===== src/rtl/blackjack_pkg.sv =====
// rtl/blackjack_pkg.sv - shared constants, dealer states and rank helpers for the card shoe
package blackjack_pkg;

  localparam int CARD_W         = 4;
  localparam int NUM_RANKS      = 10;
  localparam int RANK_PER_DECK  = 4;
  localparam int TEN_PER_DECK   = 16;
  localparam int CARDS_PER_DECK = 52;

  typedef enum logic [2:0] {
    S_IDLE,
    S_DRAW,
    S_SHUFFLE,
    S_PRESENT,
    S_WAIT_LOW
  } dealer_state_t;

  function automatic logic [CARD_W-1:0] next_rank(input logic [CARD_W-1:0] r);
    return (r == 4'd10) ? 4'd1 : r + 4'd1;
  endfunction

  function automatic logic [CARD_W-1:0] legal_rank(input logic [CARD_W-1:0] r);
    return (r == 4'd0 || r > 4'd10) ? 4'd10 : r;
  endfunction

endpackage


===== src/rtl/card_lfsr.sv =====
// rtl/card_lfsr.sv - free-running 16-bit Galois LFSR (x^16+x^14+x^13+x^11)
module card_lfsr #(
  parameter logic [15:0] SEED = 16'hACE1
) (
  input  logic        clock,
  input  logic        reset_n,
  output logic [15:0] lfsr_state
);

  // An all-zero state would lock the LFSR, so a zero seed is replaced.
  localparam logic [15:0] SEED_EFF = (SEED == 16'd0) ? 16'h0001 : SEED;

  logic [15:0] r_lfsr;

  always_ff @(posedge clock or negedge reset_n) begin
    if (!reset_n) r_lfsr <= SEED_EFF;
    else          r_lfsr <= {1'b0, r_lfsr[15:1]} ^ (r_lfsr[0] ? 16'hB400 : 16'h0000);
  end

  assign lfsr_state = r_lfsr;

endmodule


===== src/rtl/card_dealer.sv =====
// rtl/card_dealer.sv - card shoe: per-rank counters, draw/retry/shuffle FSM, card_rdy handshake
module card_dealer
  import blackjack_pkg::*;
#(
  parameter int          HOLD_CYCLES = 2,
  parameter int          NUM_DECKS   = 1,
  parameter logic [15:0] SEED        = 16'hACE1
) (
  input  logic       clock,
  input  logic       reset_n,
  input  logic       request_card,
  input  logic       force_en,
  input  logic [3:0] force_value,
  output logic       card_rdy,
  output logic [3:0] card_value,
  output logic [8:0] cards_left,
  output logic       shuffle_pulse
);

  // Rank counters are 8 bits wide so that 16*8 = 128 tens still fit.
  localparam logic [7:0] RANK_FULL  = 8'(RANK_PER_DECK * NUM_DECKS);
  localparam logic [7:0] TEN_FULL   = 8'(TEN_PER_DECK * NUM_DECKS);
  localparam logic [8:0] CARDS_FULL = 9'(CARDS_PER_DECK * NUM_DECKS);
  localparam logic [3:0] HOLD_LAST  = 4'(HOLD_CYCLES);

  dealer_state_t r_state, w_state_next;

  logic [7:0]  r_cnt [NUM_RANKS];
  logic [3:0]  r_cand;
  logic        r_first;
  logic [3:0]  r_hold;

  logic [15:0] w_lfsr;
  logic        w_unused_lfsr;
  logic [3:0]  w_n, w_rand, w_cand, w_idx;
  logic        w_avail, w_empty;

  card_lfsr #(.SEED(SEED)) u_lfsr (
    .clock      (clock),
    .reset_n    (reset_n),
    .lfsr_state (w_lfsr)
  );

  assign w_unused_lfsr = ^w_lfsr[15:4];
  assign w_n     = w_lfsr[3:0];
  assign w_rand  = (w_n <= 4'd9) ? w_n + 4'd1 : w_n - 4'd6;
  // Force only steers the first draw cycle; retries walk up from the stored candidate.
  assign w_cand  = !r_first ? r_cand : (force_en ? legal_rank(force_value) : w_rand);
  assign w_idx   = w_cand - 4'd1;
  assign w_avail = (r_cnt[w_idx] != 8'd0);
  assign w_empty = (cards_left == 9'd0);
  assign shuffle_pulse = (r_state == S_SHUFFLE);

  always_ff @(posedge clock or negedge reset_n) begin
    if (!reset_n) r_state <= S_IDLE;
    else          r_state <= w_state_next;
  end

  always_comb begin
    w_state_next = r_state;
    case (r_state)
      S_IDLE:     if (request_card) w_state_next = S_DRAW;
      S_DRAW:     if (w_empty) w_state_next = S_SHUFFLE;
                  else if (w_avail) w_state_next = S_PRESENT;
      S_SHUFFLE:  w_state_next = S_DRAW;
      S_PRESENT:  if (r_hold == HOLD_LAST) w_state_next = S_WAIT_LOW;
      S_WAIT_LOW: if (!request_card) w_state_next = S_IDLE;
      default:    w_state_next = S_IDLE;
    endcase
  end

  always_ff @(posedge clock or negedge reset_n) begin
    if (!reset_n) begin
      for (int i = 0; i < NUM_RANKS; i++)
        r_cnt[i] <= (i == NUM_RANKS - 1) ? TEN_FULL : RANK_FULL;
      cards_left <= CARDS_FULL;
      card_rdy   <= 1'b0;
      card_value <= 4'd0;
      r_cand     <= 4'd1;
      r_first    <= 1'b1;
      r_hold     <= 4'd0;
    end else begin
      r_cand  <= next_rank(w_cand);
      r_first <= !(r_state == S_DRAW && !w_empty && !w_avail);
      case (r_state)
        S_DRAW: begin
          if (!w_empty && w_avail) begin
            card_value    <= w_cand;
            r_cnt[w_idx]  <= r_cnt[w_idx] - 8'd1;
            cards_left    <= cards_left - 9'd1;
            card_rdy      <= 1'b1;
            r_hold        <= 4'd1;
          end
        end
        S_SHUFFLE: begin
          for (int i = 0; i < NUM_RANKS; i++)
            r_cnt[i] <= (i == NUM_RANKS - 1) ? TEN_FULL : RANK_FULL;
          cards_left <= CARDS_FULL;
        end
        S_PRESENT: begin
          if (r_hold == HOLD_LAST) card_rdy <= 1'b0;
          else                     r_hold   <= r_hold + 4'd1;
        end
        default: ;
      endcase
    end
  end

endmodule


===== config.mk =====
export PLATFORM = ihp-sg13g2
export DESIGN_NAME = card_dealer
export DESIGN_NICKNAME = d
export VERILOG_FILES = /design/src/rtl/blackjack_pkg.sv /design/src/rtl/card_lfsr.sv /design/src/rtl/card_dealer.sv
export SDC_FILE = /design/constraint.sdc
export NUM_CORES = 1
export LEC_CHECK = 0
export BUFFER_PORTS_ARGS = -buffer_cell sg13g2_buf_2
export CAP_MARGIN = 20
export CORE_AREA = 25 25 176 179
export CTS_BUF_LIST = sg13g2_buf_4 sg13g2_buf_8 sg13g2_buf_16
export DETAILED_ROUTE_END_ITERATION = 12
export DIE_AREA = 0 0 201 204
export GPL_TIMING_DRIVEN = 0
export MAX_ROUTING_LAYER = Metal4
export PLACE_DENSITY = 0.73
export SYNTH_ARGS = -nofsm -noshare
export SYNTH_HDL_FRONTEND = slang
export SYNTH_SLANG_ARGS = --single-unit

===== constraint.sdc =====
create_clock -name clock -period 3.4 [get_ports clock]
set_input_delay 0.68 -clock clock [delete_from_list [all_inputs] [get_ports clock]]
set_output_delay 0.68 -clock clock [all_outputs]
set_load 0.02 [all_outputs]

==> results_dict.tcl, run 1 <==
set metrics [dict create \
    skew_ps 7.010 \
    grt_pass1_vias 5362 \
    grt_use_metal2_pct 19.61 \
    place.detailed.hpwl_mm 17.03 \
    regToRegStartpoint "r_first$_DFF_PN1_" \
    p_leak_nw 644.3 \
    antenna_found_initial 0 \
    layout.nets 751 \
    status "finished, violations left" \
    htreeDepth 5 \
    drv_slew 0 \
    area_growth_pct 17.31 \
    rows 40 \
    drive_gt1_share_pct 18.07 \
    required_ps 3640 \
    setup.worst_path.end_class "flop" \
    die_area_mm2 0.04100 \
    synth_flop_cell "dfrbpq_1" \
    clockBufferDepth 3 \
    metal2_length_mm 12.27 \
    antenna_cells 0 \
    vias_per_cell 6.719 \
    grt_max_degree 17 \
    endpoint "r_cnt[56]$_DFFE_PN0P_" \
    crit_type "in2reg" \
    core-area_mm2 0.02272 \
    overflow 0 \
    start_kind "primary input" \
    cts_tree "built" \
    syn_nets 626 \
    cpPeakStageDelay_ps 270 \
    drt_iter0_drc 300 \
    pin_count 23 \
    route.metal3.wl_mm 10.46 \
    synth-seq-area-share_pct 48.91 \
    start_util_pct 53.79 \
    violations "max-fanout violations" \
    grt_pass1_wl_mm 38.10 \
    syn_area_per_cell_um2 19.77 \
    synth_warnings 1 \
    ys_types 43 \
    postRouteAntennaNets 0 \
    grt_use_metal4_pct 0.4690 \
    grt-busiest-layer "Metal2" \
    timing.rr.end "r_cnt[56]$_DFFE_PN0P_" \
    cp_cell_sequence "buf_8, buf_1, inv_1, nor2_1, a21oi_2, a21o_1, buf_4, buf_4, buf_1, mux2_1, a21o_1, nand3b_1, nor3_1, nand3_1, buf_4, buf_16, buf_1, nand4_1, buf_8, mux2_1" \
    numCtsBuffers 49 \
    drv_cap 0 \
    cp.arrival_ps 3390 \
    synth_area_leaders "dfrbpq_1, mux2_1, nor2b_1" \
    cts-root-buf "buf_8" \
    place_congestion 0.5764 \
    wl_per_cell_um 32.45 \
    cp_slowest_cell "buf_1" \
    worstHoldPathType "reg2reg" \
    yosysTopAreaCellShare_pct 48.91 \
    hold_violations 0 \
    wirelength_mm 24.24 \
    metal3_usage_pct 13.24 \
    worst_pin_slew_ps 335.5 \
    slew_headroom_pct 86.62 \
    grt_use_total_pct 11.27 \
    vias 5019 \
    period_minus_slack_ps 3148 \
    dr_wl_metal4_mm 1.507 \
    p_total_mw 6.405 \
    cp-startpoint "force_en" \
    syn_area_mm2 0.01222 \
    cp_max_fo 8 \
    drv_fanout 1 \
    clock-sinks 122 \
    yosys.area.top_type "dfrbpq_1" \
    dr.pass1.iters 4 \
    die_h_um 204 \
    r2r_cells 19 \
    io_buffers 21 \
    rrSetupSlack_ps 340 \
    drc 0 \
    rsz0062_at_grt "no" \
    clk_latency_ps 370 \
    tap_cells 0 \
    clk_pin_slew_ps 20 \
    die_w_um 201 \
    ys_ff_latch 122 \
    power_density_mw_per_mm2 446.8 \
    fmax_mhz 317.7 \
    setup_viol 0 \
    hold_slack_ps 192.1 \
    peakVddDrop_v 0.006718 \
    cts_hold_buf 0 \
    period_share_pct 92.58 \
    synthesis.instances 618 \
]
critical path: cells and delay by family:
kind	cells	cell delay (ps)
buffers and inverters	10	1250
and+or+nand+nor	5	720
AOI/OAI and AO/OA	3	390
muxes	2	350
synthesized netlist by cell type, drive strengths merged (5+ instances only):
cell type / instances
mux2: 98
mux4: 11
nand4: 11
o21ai: 13
buf: 54
a21oi: 12
nor2b: 90
xnor2: 10
a22oi: 7
nand2: 39
and2: 10
nor3: 13
nor2: 35
nor4: 5
nand2b: 8
nand3b: 6
or3: 5
nand3: 19
a221oi: 7
a21o: 8
inv: 18
dfrbpq: 122
placed cells by master (no fill, tap or decap), types with 4 or more instances in the layout:
master    instances
a21o_1            8
a21oi_1          10
a221oi_1          7
a22oi_1           7
and2_1           10
buf_1            59
buf_16           18
buf_2            27
buf_4            27
buf_8            46
dfrbpq_1        122
inv_1            23
mux2_1           95
mux4_1           11
nand2_1          38
nand2b_1          7
nand3_1          19
nand3b_1          6
nand4_1          11
nor2_1           33
nor2b_1          89
nor3_1           12
nor4_1            4
o21ai_1          13
xnor2_1          10
xor2_1            4
cell type report:
type,count,area [um2]
fill,1066,8381
inverter,18,103.4
buffer,57,927.2
sequential,122,5977
timing repair buffer,74,578.8
clock inverter,6,32.66
multi-input combinational,421,5213
clock buffer,49,1504
logic make-up (layout without fill, tap and decap cells):
family | Yosys count | in the layout | synth area share, %
muxes | 109 | 109 | 18.03
and+or+nand+nor | 251 | 251 | 18.74
AOI/OAI and AO/OA | 47 | 47 | 4.230
xor gates and xnor gates | 14 | 14 | 1.663
buffers and inverters | 75 | 204 | 8.434
DFF | 122 | 122 | 48.91
report_power, final:
part / internal (mW) / switching (mW) / total [mW]
logic: 0.897 / 0.918 / 1.81
registers: 2.49 / 0.146 / 2.63
clock network: 1.40 / 0.559 / 1.96
per-stage QoR:
stage	setup TNS (ps)	cell area (um2)	utilization [%]	std cells	worst slack, ps
after floorplan	0	12220	-	618	735.7
after global placement	0	12410	54.63	639	353.9
after detailed placement	-5170	12770	56.23	689	-227.8
after CTS	0	14310	63.00	744	133.3
after global routing	0	14340	63.11	747	18.03
final	0	14340	63.11	747	252.2
sequential cells by signal, indices dropped and copies added, names as in the netlist:
name               flops
r_first                1
r_cnt                 80
cards_left             9
u_lfsr.lfsr_state     16
r_state                3
r_cand                 4
card_value             4
card_rdy               1
r_hold                 4
timing repair:
item                       CTS  global route
setup endpoints to repair    0            16
resized for setup            0             1
setup buffers                0             3
worst min path at each step:
stage / from / endpoint / depth (start not counted)
floorplan: u_lfsr.lfsr_state[4]$_DFF_PN0_ / u_lfsr.lfsr_state[3]$_DFF_PN0_ / 0
global placement: u_lfsr.lfsr_state[6]$_DFF_PN1_ / u_lfsr.lfsr_state[5]$_DFF_PN1_ / 0
detailed placement: u_lfsr.lfsr_state[4]$_DFF_PN0_ / u_lfsr.lfsr_state[3]$_DFF_PN0_ / 0
CTS: u_lfsr.lfsr_state[9]$_DFF_PN0_ / u_lfsr.lfsr_state[8]$_DFF_PN0_ / 0
global route: u_lfsr.lfsr_state[9]$_DFF_PN0_ / u_lfsr.lfsr_state[8]$_DFF_PN0_ / 0
finish: u_lfsr.lfsr_state[9]$_DFF_PN0_ / u_lfsr.lfsr_state[8]$_DFF_PN0_ / 0
layer usage:
layer | up-vias | share of wire [%]
Metal1 | 2482 | -
Metal2 | 2367 | 51
Metal3 | 170 | 43
Metal4 | 0 | 6.2
Metal5 | - | 0
Power figures use the tool's default switching activity.
==> run 2, diff against run 1 <==
==> constraint.sdc (replaced) <==
create_clock -name clock -period 3.4 [get_ports clock]
set_input_delay 0.17 -clock clock [delete_from_list [all_inputs] [get_ports clock]]
set_output_delay 0.17 -clock clock [all_outputs]
set_load 0.02 [all_outputs]
==> results_dict.tcl, run 2 (synthesis gave the netlist of run 1 again) <==
set metrics [dict create \
    cp_max_fo 8 \
    htreeDepth 5 \
    clockBufferDepth 3 \
    crit_top_cell "buf_1" \
    hold_violations 0 \
    wirelength_mm 24.24 \
    layout_common_cells "dfrbpq_1, mux2_1, nor2b_1" \
    area_growth_pct 17.10 \
    die_h_um 204 \
    nFillCells 1070 \
    multi_input_area_mm2 0.005213 \
    antenna_found_initial 0 \
    cts-root-buf "buf_8" \
    io_buffers 21 \
    cp.arrival_ps 3360 \
    regMostFlops "r_cnt" \
    drv_cap 0 \
    vias 5048 \
    clk_pin_slew_ps 20 \
    die_w_um 201 \
    rows 40 \
    crit_type "reg2reg" \
    drv_fanout 1 \
    worstHoldPathType "in2reg" \
    min-delay-start "request_card" \
    layout.nets 748 \
    place_congestion 0.5764 \
    core-area_mm2 0.02272 \
    final_common_cell "dfrbpq_1" \
    numCtsBuffers 49 \
    stdcell_count 744 \
    largest_reg_flops 80 \
    period_share_pct 91.68 \
    setup_viol 0 \
    slew_headroom_pct 86.07 \
    dp.cells 689 \
    die_area_mm2 0.04100 \
    fin_area_mm2 0.01431 \
    clock-sinks 122 \
    drt_iter0_drc 277 \
    p_leak_nw 645.0 \
    place.detailed.hpwl_mm 17.03 \
    cp_cell_sequence "buf_4, buf_1, nor4_1, nor3_2, nor2_2, mux2_2, buf_8, buf_1, o21ai_1, nand3_1, nor4_2, nand3_1, buf_4, buf_16, buf_1, nand4_1, buf_8, mux2_1" \
    required_ps 3640 \
    cts_tree "built" \
    vias_per_cell 6.785 \
    drc 0 \
    grt_pass1_wl_mm 38.10 \
    power_density_mw_per_mm2 446.9 \
    placed_area_mm2 0.01277 \
    rrSetupSlack_ps 280 \
    antenna_cells 0 \
    worst_pin_slew_ps 349.3 \
    tap_cells 0 \
    clk_latency_ps 370 \
    grt_max_degree 17 \
    grt_use_total_pct 11.27 \
    fin_setup_tns_ps 0 \
    overflow 0 \
    timing.rr.end "r_cnt[56]$_DFFE_PN0P_" \
    postCtsResizedCells 0 \
    cts_setup_buffers 0 \
    drv_slew 0 \
    cts_hold_buf 0 \
    start_kind "flop" \
    peakVddDrop_v 0.006756 \
    holdPathStages 4 \
    period_minus_slack_ps 3117 \
    hold_end "r_state[2]$_DFFE_PN0P_" \
    cpPeakStageDelay_ps 340 \
    grt_pass1_vias 5362 \
    drive_gt1_share_pct 17.88 \
    r2r_cells 18 \
    fmax_mhz 320.8 \
    setup.worst_path.end_class "flop" \
    regToRegStartpoint "r_first$_DFF_PN1_" \
    start_util_pct 53.79 \
    skew_ps 6.074 \
    status "finished, violations left" \
    regArea_mm2 0.005977 \
    hold_slack_ps 80.22 \
    dr.pass1.iters 4 \
    postRouteAntennaNets 0 \
    pin_count 23 \
    wl_per_cell_um 32.58 \
    cp_slowest_cell "nor4_2" \
    rsz0062_at_grt "no" \
    violations "max-fanout violations" \
    p_total_mw 6.395 \
]
-- run 2: cell types whose count changed in the layout (fill, tap and decap cells not counted), sizes merged --
cell and change:
buf -3
-- run 2: report_power, final --
part | internal [mW] | total, mW | switching [mW]
logic | 0.886 | 1.80 | 0.919
registers | 2.49 | 2.63 | 0.146
clock network | 1.40 | 1.96 | 0.559
total | 4.77 | 6.40 | 1.62
-- run 2: stage by stage --
step | util [%] | setup WS [ps]
3_5_place_dp | 56.23 | 282.2
4_1_cts | 63.00 | 266.6
6_report | 63.00 | 283.0
5_1_grt | 63.00 | 37.94
2_1_floorplan | - | 1148
3_3_place_gp | 54.63 | 782.9
-- run 2: per-layer routing --
layer	vias to the layer above	track usage, %	wire length [um]
Metal2	2413	19.61	12660
Metal3	156	13.24	10510
Metal4	0	0.4690	1076
Metal1	2479	-	-
Metal5	-	-	0
-- run 2: area by class of cell --
class                           instances  share of cell area, %
Buffer                                 57                  6.479
Clock buffer                           49                  10.51
Clock inverter                          6                 0.2282
Inverter                               18                 0.7227
Multi-Input combinational cell        421                  36.43
Sequential cell                       122                  41.76
Timing Repair Buffer                   71                  3.867
-- run 2: how the worst max path moves through the flow --
stage / slack [ps] / start / end
2_1_floorplan: 1150 / u_lfsr.lfsr_state[0]$_DFF_PN1_ / r_cnt[58]$_DFFE_PN1P_
3_3_place_gp: 780 / u_lfsr.lfsr_state[1]$_DFF_PN0_ / r_cnt[63]$_DFFE_PN0P_
3_5_place_dp: 280 / force_en / r_cnt[56]$_DFFE_PN0P_
4_1_cts: 270 / u_lfsr.lfsr_state[1]$_DFF_PN0_ / r_cnt[56]$_DFFE_PN0P_
5_1_grt: 40 / r_first$_DFF_PN1_ / r_cnt[62]$_DFFE_PN0P_
6_report: 280 / r_first$_DFF_PN1_ / r_cnt[56]$_DFFE_PN0P_
-- run 2: worst max-delay path, delay by kind of cell, from the launching register on --
kind / cells / cell delay, ps
and+or+nand+nor: 7 / 1360
AOI/OAI and AO/OA: 1 / 90
buffers and inverters: 8 / 1010
DFF: 1 / 210
muxes: 2 / 340
==> run 3, diff against run 2 <==
--- a/config.mk
+++ b/config.mk
@@ -7,13 +7,13 @@
 export LEC_CHECK = 0
 export BUFFER_PORTS_ARGS = -buffer_cell sg13g2_buf_2
 export CAP_MARGIN = 20
-export CORE_AREA = 25 25 176 179
+export CORE_AREA = 25 25 169 172
 export CTS_BUF_LIST = sg13g2_buf_4 sg13g2_buf_8 sg13g2_buf_16
 export DETAILED_ROUTE_END_ITERATION = 12
-export DIE_AREA = 0 0 201 204
+export DIE_AREA = 0 0 194 197
 export GPL_TIMING_DRIVEN = 0
 export MAX_ROUTING_LAYER = Metal4
-export PLACE_DENSITY = 0.73
+export PLACE_DENSITY = 0.79
 export SYNTH_ARGS = -nofsm -noshare
 export SYNTH_HDL_FRONTEND = slang
 export SYNTH_SLANG_ARGS = --single-unit
==> results_dict.tcl, run 3 (synthesis gave the netlist of run 1 again) <==
set metrics [dict create \
    path_buf_inv 10 \
    fin_setup_tns_ps 0 \
    antenna_cells 0 \
    clock-sinks 122 \
    slew_headroom_pct 85.25 \
    overflow 0 \
    min-delay-start "request_card" \
    skew_ps 18.73 \
    antenna_found_initial 0 \
    place_congestion 0.5743 \
    power.share.sequential_pct 41.0 \
    setup_viol 0 \
    violations "max-fanout violations" \
    regArea_mm2 0.005977 \
    drc 0 \
    postRouteAntennaNets 0 \
    htreeDepth 5 \
    cts-root-buf "buf_8" \
    cp_cell_sequence "buf_4, buf_1, and2_1, buf_1, a21o_1, buf_4, buf_4, buf_1, a21oi_1, o21ai_1, nand3_1, nor4_2, nand3_1, buf_4, buf_16, buf_1, nand4_1, buf_8, mux2_1" \
    hold_slack_ps 60.01 \
    period_minus_slack_ps 3164 \
    pwr-share-comb_pct 28.3 \
    cpPeakStageDelay_ps 340 \
    layout.nets 749 \
    drv_cap 0 \
    metal2_length_mm 13.02 \
    grt_max_degree 17 \
    start_util_pct 59.28 \
    grt_pass1_vias 5257 \
    grt_pass1_wl_mm 38.15 \
    rrSetupSlack_ps 240 \
    tap_cells 0 \
    vias 5093 \
    regMostFlops "r_cnt" \
    grt_use_total_pct 12.14 \
    switching_share_pct 25.70 \
    cts_tree "built" \
    regToRegStartpoint "r_first$_DFF_PN1_" \
    crit_family "buffers and inverters" \
    hold_violations 0 \
    cts_setup_buffers 0 \
    cellInternalPower_mw 4.771 \
    die_w_um 194 \
    largest_reg_flops 80 \
    crit_type "reg2reg" \
    rsz0062_at_grt "no" \
    die_area_mm2 0.03822 \
    p_total_mw 6.422 \
    layout_common_cells "dfrbpq_1, mux2_1, nor2b_1" \
    dr.pass1.iters 4 \
    drt_iter0_drc 277 \
    required_ps 3640 \
    nFillCells 878 \
    vias_per_cell 6.836 \
    cp_max_fo 8 \
    start_kind "flop" \
    cp.arrival_ps 3400 \
    p_leak_nw 517.3 \
    power_density_mw_per_mm2 448.5 \
    clk_pin_slew_ps 20 \
    io_buffers 21 \
    hold_end "r_state[2]$_DFFE_PN0P_" \
    cp_slowest_cell "nor4_2" \
    area_growth_pct 17.16 \
    drv_slew 0 \
    final_common_cell "dfrbpq_1" \
    fin_util_pct 69.45 \
    status "finished, violations left" \
    drive_gt1_share_pct 17.85 \
    setup.worst_path.end_class "flop" \
    holdPathStages 4 \
    wl_per_cell_um 33.01 \
    timing.rr.end "r_cnt[59]$_DFFE_PN0P_" \
    pin_count 23 \
    r2r_cells 19 \
    drv_fanout 1 \
    dr_wl_metal4_mm 1.083 \
    numCtsBuffers 49 \
    stdcell_count 745 \
    fmax_mhz 316.1 \
    multi_input_area_mm2 0.005213 \
    wirelength_mm 24.60 \
    clk_latency_ps 370 \
    worst_pin_slew_ps 369.9 \
    die_h_um 197 \
    rows 38 \
    period_share_pct 93.05 \
    dp.cells 690 \
    clockBufferDepth 3 \
    peakVddDrop_v 0.005566 \
    route.metal3.wl_mm 10.49 \
    place.detailed.hpwl_mm 16.97 \
    power_frac_clock_pct 30.7 \
    switchingPower_mw 1.651 \
    core-area_mm2 0.02062 \
    cts_hold_buf 0 \
    worstHoldPathType "in2reg" \
    postCtsResizedCells 0 \
]
## run 3: cell count changes in the layout (fill, tap and decap cells not counted), sizes merged
cell  before  now
buf      174  175
## run 3: worst max path at each step
stage / start / end / slack [ps] / depth (start not counted)
4_1_cts: r_first$_DFF_PN1_ / r_cnt[59]$_DFFE_PN0P_ / 260 / 19
2_1_floorplan: u_lfsr.lfsr_state[0]$_DFF_PN1_ / r_cnt[58]$_DFFE_PN1P_ / 1150 / 18
6_report: r_first$_DFF_PN1_ / r_cnt[59]$_DFFE_PN0P_ / 240 / 19
5_1_grt: r_first$_DFF_PN1_ / r_cnt[72]$_DFFE_PN0P_ / 10 / 18
3_5_place_dp: force_en / r_cnt[62]$_DFFE_PN0P_ / 270 / 21
3_3_place_gp: u_lfsr.lfsr_state[1]$_DFF_PN0_ / r_cnt[26]$_DFFE_PN1P_ / 800 / 18
## run 3: tightest hold or removal path: cells and delay by family
kind            cells  cell delay [ps]
compound gates      1               40
simple gates        2              130
buf+inv             1               60
## run 3: per-layer routing
metal / share of wire [%] / vias up / GRT usage [%]
Metal5: 0 / - / -
Metal4: 4.4 / 0 / 0.1958
Metal3: 43 / 152 / 13.42
Metal2: 53 / 2453 / 22.50
Metal1: - / 2488 / -
## run 3: power by group through the flow
stage          logic [mW]  registers [mW]  clock network, mW
6_report             1.82            2.63               1.97
5_1_grt              1.94            2.66               2.06
4_1_cts              1.80            2.63               1.98
3_5_place_dp         1.78            2.64                  0
3_3_place_gp         1.63            2.63                  0
2_1_floorplan        1.27            2.62                  0
## run 3: final cells by class
| cell class | count | area share (%) |
|---|---|---|
| clock inverter | 6 | 0.2281 |
| multi-input combinational | 421 | 36.41 |
| buffer | 57 | 6.476 |
| sequential | 122 | 41.74 |
| timing repair buffer | 72 | 3.916 |
| inverter | 18 | 0.7223 |
| clock buffer | 49 | 10.51 |
## run 3: per-stage QoR
| step | cell area (um2) | setup slack [ps] |
|---|---|---|
| 4_1_cts | 14320 | 259.5 |
| 2_1_floorplan | 12220 | 1148 |
| 3_5_place_dp | 12780 | 270.3 |
| 3_3_place_gp | 12410 | 799.9 |
| 6_report | 14320 | 236.3 |
| 5_1_grt | 14320 | 10.04 |
